===== src/rtl/l2_arb_pkg.sv =====
// Shared types and constants for the L2 port arbiter.
package l2_arb_pkg;

  typedef enum logic [1:0] {
    IDLE    = 2'd0,
    ISSUE   = 2'd1,
    RELEASE = 2'd2
  } arb_state_e;

  localparam logic REQ_IFETCH = 1'b0;
  localparam logic REQ_DATA   = 1'b1;

endpackage


===== src/rtl/l2_rr_arb2.sv =====
// Two-way round-robin pick: a lone requester wins, a tie goes to the one not granted last.
module l2_rr_arb2
  import l2_arb_pkg::*;
(
  input  logic [1:0] req,
  input  logic       last_grant,
  output logic       gnt_valid,
  output logic       gnt_id
);

  always_comb begin
    gnt_valid = |req;
    gnt_id    = REQ_IFETCH;
    case (req)
      2'b10:   gnt_id = REQ_DATA;
      2'b11:   gnt_id = ~last_grant;
      default: gnt_id = REQ_IFETCH;
    endcase
  end

endmodule


===== src/rtl/l2_port_arbiter.sv =====
// Shares one L2 port between the L1 instruction (r0) and L1 data (r1) requesters.
// Optional saturating grant/wait counters are built when L2_ARB_PERF_CNT_EN is defined.
module l2_port_arbiter
  import l2_arb_pkg::*;
#(
  parameter int unsigned ADDR_WIDTH = 32,
  parameter int unsigned DATA_WIDTH = 32,
  parameter int unsigned CNT_WIDTH  = 16
) (
  input  logic                  clk,
  input  logic                  rst_n,
  input  logic [ADDR_WIDTH-1:0] r0_addr,
  input  logic [DATA_WIDTH-1:0] r0_wdata,
  input  logic                  r0_read,
  input  logic                  r0_write,
  output logic [DATA_WIDTH-1:0] r0_rdata,
  output logic                  r0_ready,
  output logic                  r0_hit,
  input  logic [ADDR_WIDTH-1:0] r1_addr,
  input  logic [DATA_WIDTH-1:0] r1_wdata,
  input  logic                  r1_read,
  input  logic                  r1_write,
  output logic [DATA_WIDTH-1:0] r1_rdata,
  output logic                  r1_ready,
  output logic                  r1_hit,
  output logic [ADDR_WIDTH-1:0] l2_addr,
  output logic [DATA_WIDTH-1:0] l2_wdata,
  output logic                  l2_read,
  output logic                  l2_write,
  input  logic [DATA_WIDTH-1:0] l2_rdata,
  input  logic                  l2_ready,
  input  logic                  l2_hit,
  output logic                  busy,
`ifdef L2_ARB_PERF_CNT_EN
  output logic [CNT_WIDTH-1:0]  gnt_cnt0,
  output logic [CNT_WIDTH-1:0]  gnt_cnt1,
  output logic [CNT_WIDTH-1:0]  wait_cnt0,
  output logic [CNT_WIDTH-1:0]  wait_cnt1,
`endif
  output logic                  grant_id
);

  if (CNT_WIDTH < 1) begin : g_cnt_width_chk
    $error("CNT_WIDTH must be at least 1");
  end

  arb_state_e            state_q, state_d;
  logic [ADDR_WIDTH-1:0] l2_addr_q, l2_addr_d;
  logic [DATA_WIDTH-1:0] l2_wdata_q, l2_wdata_d;
  logic                  l2_read_q, l2_read_d;
  logic                  l2_write_q, l2_write_d;
  logic                  grant_id_q, grant_id_d;
  logic                  last_grant_q, last_grant_d;

  logic [1:0] req;
  logic       gnt_valid;
  logic       gnt_id;
  logic       in_issue;
  logic       own0, own1;

  assign req = {r1_read | r1_write, r0_read | r0_write};

  l2_rr_arb2 u_rr (
    .req        (req),
    .last_grant (last_grant_q),
    .gnt_valid  (gnt_valid),
    .gnt_id     (gnt_id)
  );

  always_ff @(posedge clk or negedge rst_n) begin
    if (!rst_n) begin
      state_q      <= IDLE;
      l2_addr_q    <= '0;
      l2_wdata_q   <= '0;
      l2_read_q    <= 1'b0;
      l2_write_q   <= 1'b0;
      grant_id_q   <= REQ_IFETCH;
      last_grant_q <= REQ_DATA;
    end else begin
      state_q      <= state_d;
      l2_addr_q    <= l2_addr_d;
      l2_wdata_q   <= l2_wdata_d;
      l2_read_q    <= l2_read_d;
      l2_write_q   <= l2_write_d;
      grant_id_q   <= grant_id_d;
      last_grant_q <= last_grant_d;
    end
  end

  // Grant in IDLE, hold the L2 request through ISSUE, one dead cycle in RELEASE.
  always_comb begin
    state_d      = state_q;
    l2_addr_d    = l2_addr_q;
    l2_wdata_d   = l2_wdata_q;
    l2_read_d    = l2_read_q;
    l2_write_d   = l2_write_q;
    grant_id_d   = grant_id_q;
    last_grant_d = last_grant_q;
    case (state_q)
      IDLE: begin
        if (gnt_valid) begin
          state_d    = ISSUE;
          grant_id_d = gnt_id;
          if (gnt_id == REQ_DATA) begin
            l2_addr_d  = r1_addr;
            l2_wdata_d = r1_wdata;
            l2_write_d = r1_write;
            l2_read_d  = ~r1_write;
          end else begin
            l2_addr_d  = r0_addr;
            l2_wdata_d = r0_wdata;
            l2_write_d = r0_write;
            l2_read_d  = ~r0_write;
          end
        end
      end
      ISSUE: begin
        if (l2_ready) begin
          state_d      = RELEASE;
          l2_read_d    = 1'b0;
          l2_write_d   = 1'b0;
          last_grant_d = grant_id_q;
        end
      end
      RELEASE: state_d = IDLE;
      default: state_d = IDLE;
    endcase
  end

  // Return path is live only for the owner while its transaction is at L2.
  assign in_issue = (state_q == ISSUE);
  assign own0     = in_issue & (grant_id_q == REQ_IFETCH);
  assign own1     = in_issue & (grant_id_q == REQ_DATA);

  assign r0_ready = own0 & l2_ready;
  assign r0_hit   = own0 & l2_hit;
  assign r0_rdata = own0 ? l2_rdata : '0;
  assign r1_ready = own1 & l2_ready;
  assign r1_hit   = own1 & l2_hit;
  assign r1_rdata = own1 ? l2_rdata : '0;

  assign l2_addr  = l2_addr_q;
  assign l2_wdata = l2_wdata_q;
  assign l2_read  = l2_read_q;
  assign l2_write = l2_write_q;
  assign grant_id = grant_id_q;
  assign busy     = (state_q == ISSUE) | (state_q == RELEASE);

`ifdef L2_ARB_PERF_CNT_EN
  logic [1:0][CNT_WIDTH-1:0] gnt_cnt_q, gnt_cnt_d;
  logic [1:0][CNT_WIDTH-1:0] wait_cnt_q, wait_cnt_d;
  logic [1:0]                gnt_inc, wait_inc;

  always_ff @(posedge clk or negedge rst_n) begin
    if (!rst_n) begin
      gnt_cnt_q  <= '0;
      wait_cnt_q <= '0;
    end else begin
      gnt_cnt_q  <= gnt_cnt_d;
      wait_cnt_q <= wait_cnt_d;
    end
  end

  // A requester waits while someone else owns the port, or when it loses a tie.
  always_comb begin
    gnt_cnt_d  = gnt_cnt_q;
    wait_cnt_d = wait_cnt_q;
    gnt_inc    = '0;
    wait_inc   = '0;
    for (int n = 0; n < 2; n++) begin
      gnt_inc[n]  = (state_q == IDLE) & gnt_valid & (gnt_id == 1'(n));
      wait_inc[n] = req[n] & ((busy & (grant_id_q != 1'(n))) |
                              ((state_q == IDLE) & (&req) & (gnt_id != 1'(n))));
      if (gnt_inc[n] && (gnt_cnt_q[n] != '1)) begin
        gnt_cnt_d[n] = gnt_cnt_q[n] + CNT_WIDTH'(1);
      end
      if (wait_inc[n] && (wait_cnt_q[n] != '1)) begin
        wait_cnt_d[n] = wait_cnt_q[n] + CNT_WIDTH'(1);
      end
    end
  end

  assign gnt_cnt0  = gnt_cnt_q[0];
  assign gnt_cnt1  = gnt_cnt_q[1];
  assign wait_cnt0 = wait_cnt_q[0];
  assign wait_cnt1 = wait_cnt_q[1];
`endif

endmodule


===== config.mk =====
export PLATFORM = asap7
export DESIGN_NAME = l2_port_arbiter
export DESIGN_NICKNAME = d
export VERILOG_FILES = /design/src/rtl/l2_arb_pkg.sv /design/src/rtl/l2_rr_arb2.sv /design/src/rtl/l2_port_arbiter.sv
export SDC_FILE = /design/constraint.sdc
export NUM_CORES = 1
export LEC_CHECK = 0
export BUFFER_PORTS_ARGS = -buffer_cell BUFx4_ASAP7_75t_R
export CAP_MARGIN = 20
export CORE_UTILIZATION = 28
export CORNER = TC
export CTS_CLUSTER_DIAMETER = 40
export DETAILED_ROUTE_END_ITERATION = 6
export SYNTH_ARGS = -nofsm -noshare
export SYNTH_HDL_FRONTEND = slang
export SYNTH_HIERARCHICAL = 1
export SYNTH_MINIMUM_KEEP_SIZE = 0
export SYNTH_SLANG_ARGS = --single-unit

===== constraint.sdc =====
# times in ps, capacitances in fF
create_clock -name clk -period 220 [get_ports clk]
set_input_delay 0 -clock clk [delete_from_list [all_inputs] [get_ports clk]]
set_output_delay 0 -clock clk [all_outputs]
set_load 2 [all_outputs]

==> results of run 1 <==
==> power by group through the flow <==
| stage | clock, W | sequential [W] | combinational (W) |
|---|---|---|---|
| finish | 0.000262 | 0.000836 | 0.00214 |
| global route | 0.000279 | 0.000850 | 0.00224 |
| CTS | 0.000268 | 0.000836 | 0.00206 |
| detailed placement | 0 | 0.000847 | 0.00185 |
| global placement | 0 | 0.000847 | 0.00184 |
| floorplan | 0 | 0.000824 | 0.00117 |
==> worst max-delay path, stage by stage, from the launching register on <==
cell and delay, ps:
DFFASRHQNx1 70, BUFx3 28, BUFx3 18, AND3x2 30
BUFx12f 27, OA211x2 55, AOI21x1 13
==> flip-flops by register name, indices dropped and copies added (netlist names) <==
register and flops:
last_grant_q 1, state_q 2, l2_write 1, grant_id 1
l2_read 1, l2_wdata 32, l2_addr 32
==> cell families (layout without fill, tap and decap cells) <==
logic type / after synthesis / count (layout) / synth area share
compound gates: 137 / 137 / 0.247
xor+xnor: 1 / 1 / 0.00246
simple gates: 144 / 144 / 0.193
buf+inv: 175 / 771 / 0.149
flops: 70 / 70 / 0.407
other cells: 1 / 70 / 0.000671
==> worst max path at each step <==
stage / start / endpoint / cells past startpoint / slack, ps
after CTS: state_q[0]$_DFFE_PN0P_ / r0_rdata[7] / 5 / -41
after global routing: state_q[0]$_DFFE_PN0P_ / l2_addr[27]$_DFFE_PN0P_ / 6 / -59
final: state_q[0]$_DFFE_PN0P_ / l2_addr[27]$_DFFE_PN0P_ / 6 / -55
after global placement: last_grant_q$_DFFE_PN1P_ / l2_addr[1]$_DFFE_PN0P_ / 7 / -8
after detailed placement: last_grant_q$_DFFE_PN1P_ / l2_addr[1]$_DFFE_PN0P_ / 7 / -12
after floorplan: last_grant_q$_DFFE_PN1P_ / l2_wdata[24]$_DFFE_PN0P_ / 7 / -5
==> layout by cell type, fill, tap and decap left out, types with 3 or more instances in the layout <==
cell / n
BUFx4: 279
BUFx2: 268
INVx1: 135
DFFASRHQNx1: 70
TIEHIx1: 70
AOI21x1: 66
OA211x2: 65
NAND2x1: 64
AND2x2: 56
BUFx6f: 36
BUFx4f: 23
BUFx3: 15
AND2x4: 13
BUFx12f: 4
INVx2: 3
OR2x2: 3
==> repair_timing <==
item                                    in CTS  in global routing
endpoints found under the setup margin     121                136
hold buffers                               207                 60
hold endpoints to repair                   139                 30
cloned                                       7                  3
pin swaps                                    6                 13
resized for setup                           52                 47
setup buffers                                7                  3
==> routing by layer <==
layer  vias up  GRT usage
M2        3681      0.189
M1        2871          -
M4         177     0.0432
M7           -          0
M5           2     0.0325
M6           0          0
M3         501      0.170
==> area by class of cell <==
cell class	instances	area [um^2]	area share
Timing Repair Buffer	617	58.1	0.451
Multi-Input combinational cell	282	30.0	0.233
Sequential cell	70	26.5	0.206
Inverter	138	6.08	0.0472
Tap cell	112	3.27	0.0254
Tie cell	70	3.06	0.0238
Clock buffer	12	1.34	0.0104
Clock inverter	4	0.365	0.00283
==> per-stage QoR <==
step	TNS [ps]	total power, W	std cells	setup slack, ps	hold slack, ps
final	-5146	0.00324	1305	-55.5	4.79
after global routing	-6399	0.00337	1305	-58.8	0.439
after CTS	-4509	0.00316	1239	-41.3	-21.9
after detailed placement	-464	0.00270	1002	-12.0	5.62
after global placement	-327	0.00269	1002	-8.24	5.88
after floorplan	-205	0.00200	597	-4.66	-26.7
==> impl_metrics.tcl, run 1 <==
set metrics [dict create \
    synth_common_cells "INVx1 (137), DFFASRHQNx1 (70), AND2x2 (69)" \
    wl_m4_um 248 \
    m2_layer_wirelength_in_the_final_routing_um 843 \
    final_max_slew_viol_count 0 \
    setup.worst_path.class "reg -> reg" \
    r2r-end "l2_addr[27]$_DFFE_PN0P_" \
    initial_utilization 0.283 \
    wl_m3_mm 1.12 \
    n_antenna_cell 0 \
    cts-buffers-inserted 9 \
    pwr_density_cell_nw_per_um2 25200 \
    n_fill_cell 1152 \
    whs_path_depth 4 \
    clk_root_buffer_cell "BUFx4" \
    seq_power_share 0.258 \
    post-route-util 0.559 \
    clock_tree.htree_level_count 3 \
    top_cells_by_area_in_the_synthesized_netlist "DFFASRHQNx1 (41%), AOI21x1 (12%), OA211x2 (12%)" \
    max_cap_viol_count 0 \
    num_rows 56 \
    netlist_area_um2 65.2 \
    die_width_um 17.3 \
    min_from "l2_ready" \
    reg2reg_setup_slack_ps -55 \
    outcome "finished, violations left" \
    detail-route-antenna-nets 0 \
    timing_worst_slew_pin_value_ps 89.6 \
    worstPathArrival_ps 322 \
    achievable-frequency_ghz 3.63 \
    worst-endpoint-required_ps 267 \
    synth_cells 528 \
    synth_top_area_share 0.407 \
    layout_worst_path_cycle_share 1.25 \
    total_leakage_power_nw 119 \
    worst_slew_margin_rel 0.720 \
    die_h_um 17.3 \
    post_dp_cell_area_um2 103 \
    synthDominantAreaCellType "DFFASRHQNx1" \
    setup_ws_ps -55.5 \
    detailed_place_hpwl_mm 1.54 \
    wl_per_cell_um 1.80 \
    share_of_layout_cells_above_drive_strength_1 0.656 \
    yosys.cell_types.count 21 \
    grt.overflow.total 0 \
    globalplace.congestion 0.532 \
    ys_seq_elements 70 \
    power_frac_comb 0.661 \
    final_nets 1356 \
    violations_in_the_final_reports "setup timing" \
    detail_routed_via_count_per_cell 5.54 \
    finish.instance_area_um2 129 \
    fin_crit_ps 275 \
    fp.dieArea_um2 298 \
    synthFlopType "DFFASRHQNx1" \
    grt_max_degree 44 \
    asyncSetResetFlopFracSynth 1.00 \
    timing.hold.worst_endpoint "state_q[1]$_DFFE_PN0P_" \
    route.final.wire_length_mm 2.35 \
    vdd_ir_drop_max_uv 8960 \
    endpoint_kind "register" \
    holdCritPathClass "in -> reg" \
    synth_sequential_area_ratio 0.407 \
    tritoncts_clock_tree "built" \
    hold_viol_final 0 \
    grt_util_all_layers 0.0883 \
    synth_warnings 33 \
    path_clk_slew_ps 25 \
    placement.io_buffers 303 \
    first_pass_iters 4 \
    grt_pass1_vias 6791 \
    violation_count_after_the_first_detailed_route_iteration 122 \
    p_int_w 0.00201 \
    rr_startpoint "state_q[0]$_DFFE_PN0P_" \
    first_pass_grt_wire_length_mm 3.38 \
    drc_violations 0 \
    crit_path_start_kind "register" \
    clkLatencyLatePin_ps 64 \
    share_clk_of_total_power 0.081 \
    clock_sinks 70 \
    setup_viol 136 \
    synth_area_per_cell_um2 0.123 \
    worstPathMaxFanout 36 \
    core_area_um2 230 \
    synth.most_common_cell "INVx1" \
    rsz0062_at_grt "true" \
    finalClockSkew_ps 4.30 \
    total_switching_power_w 0.00123 \
    clockBufferDepth 2 \
    netSwitchingFraction 0.380 \
    via_count 7232 \
    flow.area_growth_from_synthesis_pct 97.4 \
    io_pins 304 \
    timing.reg2reg.worst_path_depth 6 \
]
(Power assumes the default switching activity.)
==> run 2, diff against run 1 <==
Settings changed: CELL_PAD_IN_SITES_DETAIL_PLACEMENT set to 2, CELL_PAD_IN_SITES_GLOBAL_PLACEMENT set to 2, CORE_UTILIZATION 28 to 23, HOLD_SLACK_MARGIN set to 6.0, PLACE_DENSITY_LB_ADDON set to 0.1.
==> run 2 against run 1 <==
Net effect: the run still ends with setup timing unresolved; hold slack gained 4.5 ps; sequential share of layout area fell by 1.5 points; first-iteration DRC count fell by 20%; final cell count up 2.3%; register-to-register slack better by 21 ps; critical path depth is 1 lower; fmax increased by 5.2%; largest cell class unchanged.
==> impl_metrics.tcl, run 2 (same netlist as run 1, synthesis figures left out) <==
set metrics [dict create \
    fp.dieArea_um2 355 \
    pwr_density_cell_nw_per_um2 26100 \
    max_cap_viol_count 0 \
    timing.reg2reg.worst_path_depth 6 \
    io_pins 304 \
    rsz0062_at_grt "true" \
    timing.hold.worst_endpoint "l2_write$_DFFE_PN0P_" \
    crit_path_start_kind "register" \
    outcome "finished, violations left" \
    final_max_slew_viol_count 0 \
    grt_util_all_layers 0.107 \
    rr_startpoint "state_q[0]$_DFFE_PN0P_" \
    drc_violations 0 \
    cpMostUsedCell "BUFx6f" \
    worst_slew_margin_rel 0.496 \
    n_fill_cell 1929 \
    multiInputGateArea_um2 33.9 \
    wl_per_cell_um 2.45 \
    share_of_layout_cells_above_drive_strength_1 0.668 \
    cpMaxStageDelayCell "DFFASRHQNx1" \
    setup_ws_ps -42.0 \
    achievable-frequency_ghz 3.82 \
    setup.worst_path.class "reg -> out" \
    min_from "l2_ready" \
    grt.overflow.total 0 \
    flow.area_growth_from_synthesis_pct 112 \
    route.final.wire_length_mm 3.27 \
    clockBufferDepth 2 \
    final_common_cell "BUFx2" \
    detail_routed_via_count_per_cell 5.83 \
    core_area_um2 281 \
    reg2reg_setup_slack_ps -34 \
    die_h_um 18.8 \
    tritoncts_clock_tree "built" \
    worstPathMaxFanout 6 \
    total_leakage_power_nw 138 \
    final_nets 1374 \
    vdd_ir_drop_max_uv 7560 \
    fin_crit_ps 262 \
    clock_tree.htree_level_count 3 \
    grt_max_degree 36 \
    first_pass_iters 4 \
    violations_in_the_final_reports "setup timing" \
    hold_slack_ps 9.26 \
    path_clk_slew_ps 27 \
    via_count 7789 \
    n_antenna_cell 0 \
    die_width_um 18.8 \
    path_cells "BUFx6f, AND3x4, BUFx6f, AND2x4, BUFx6f" \
    clock_sinks 70 \
    setup_viol 136 \
    first_pass_grt_wire_length_mm 4.72 \
    grt_pass1_vias 8048 \
    timing.critical_path.slowest_cell_delay_ps 68 \
    worst-endpoint-required_ps 220 \
    detail-route-antenna-nets 0 \
    globalplace.congestion 0.538 \
    clk_root_buffer_cell "BUFx4" \
    endpoint_kind "output port" \
    finalClockSkew_ps 4.82 \
    clkLatencyLatePin_ps 65 \
    placement.io_buffers 303 \
    holdCritPathClass "in -> reg" \
    most-common-layout-cells "BUFx2 (268), BUFx4 (243), INVx1 (134)" \
    violation_count_after_the_first_detailed_route_iteration 97 \
    cts-buffers-inserted 9 \
    detailed_place_hpwl_mm 1.87 \
    whs_path_depth 5 \
    hold_viol_final 0 \
    initial_utilization 0.232 \
    timing_worst_slew_pin_value_ps 161 \
    layout_worst_path_cycle_share 1.19 \
    num_rows 62 \
    total_power_w 0.00362 \
    ff_latch_area_um2 26.5 \
    r2r-end "l2_addr[21]$_DFFE_PN0P_" \
    worstPathArrival_ps 262 \
]
[run 2: worst max path at each step]
stage	start	to	slack, ps	cells past startpoint
final	state_q[1]$_DFFE_PN0P_	r0_rdata[25]	-42	5
after global routing	state_q[0]$_DFFE_PN0P_	r0_ready	-53	5
after detailed placement	last_grant_q$_DFFE_PN1P_	l2_addr[8]$_DFFE_PN0P_	-22	6
after global placement	last_grant_q$_DFFE_PN1P_	l2_addr[3]$_DFFE_PN0P_	-21	6
after CTS	grant_id$_DFFE_PN0P_	r0_rdata[4]	-42	5
after floorplan	last_grant_q$_DFFE_PN1P_	l2_wdata[24]$_DFFE_PN0P_	-5	7
[run 2: metrics by stage]
stage / util / setup WS (ps) / cell area, um^2 / std cells / TNS (ps)
2_1_floorplan: - / -4.66 / 68.8 / 597 / -205
3_3_place_gp: 0.361 / -21.4 / 102 / 1005 / -1050
3_5_place_dp: 0.361 / -22.5 / 102 / 1005 / -1060
4_1_cts: 0.470 / -41.8 / 132 / 1276 / -3657
5_1_grt: 0.493 / -53.5 / 139 / 1335 / -5700
6_report: 0.493 / -42.0 / 139 / 1335 / -4681
[run 2: layout make-up]
| class | instances | share of cell area |
|---|---|---|
| tie | 70 | 0.0221 |
| sequential | 70 | 0.192 |
| multi-input combinational | 283 | 0.245 |
| timing repair buffer | 634 | 0.457 |
| clock buffer | 11 | 0.00937 |
| clock inverter | 5 | 0.00495 |
| inverter | 138 | 0.0441 |
| tap | 124 | 0.0261 |
[run 2: report_power, final]
group | switching [W] | internal, W | total [W]
Sequential | 0.000157 | 0.000683 | 0.000840
Clock | 0.000157 | 0.000120 | 0.000277
Combinational | 0.00108 | 0.00142 | 0.00250
[run 2: timing repair]
item,4_1_cts,5_1_grt
gates resized for setup,275,39
cloned,25,1
hold buffers,214,54
setup endpoints to repair,135,136
pin swaps,50,50
setup buffers,16,4
hold endpoints to repair,139,27
[run 2: per-layer routing]
metal  wire length, um  up-vias  global-route usage
M7                   0        -                   0
M6                   0        0                   0
M5                 141        0              0.0349
M4                 237      168              0.0403
M3                1760      477               0.242
M2                1130     4235               0.200
M1                   -     2909                   -
[run 2: worst max-delay path: cells and delay by family, from the launching register on]
kind                   cells  cell delay (ps)
buffers and inverters      3               67
flip-flops                 1               68
AND/OR/NAND/NOR            2               58
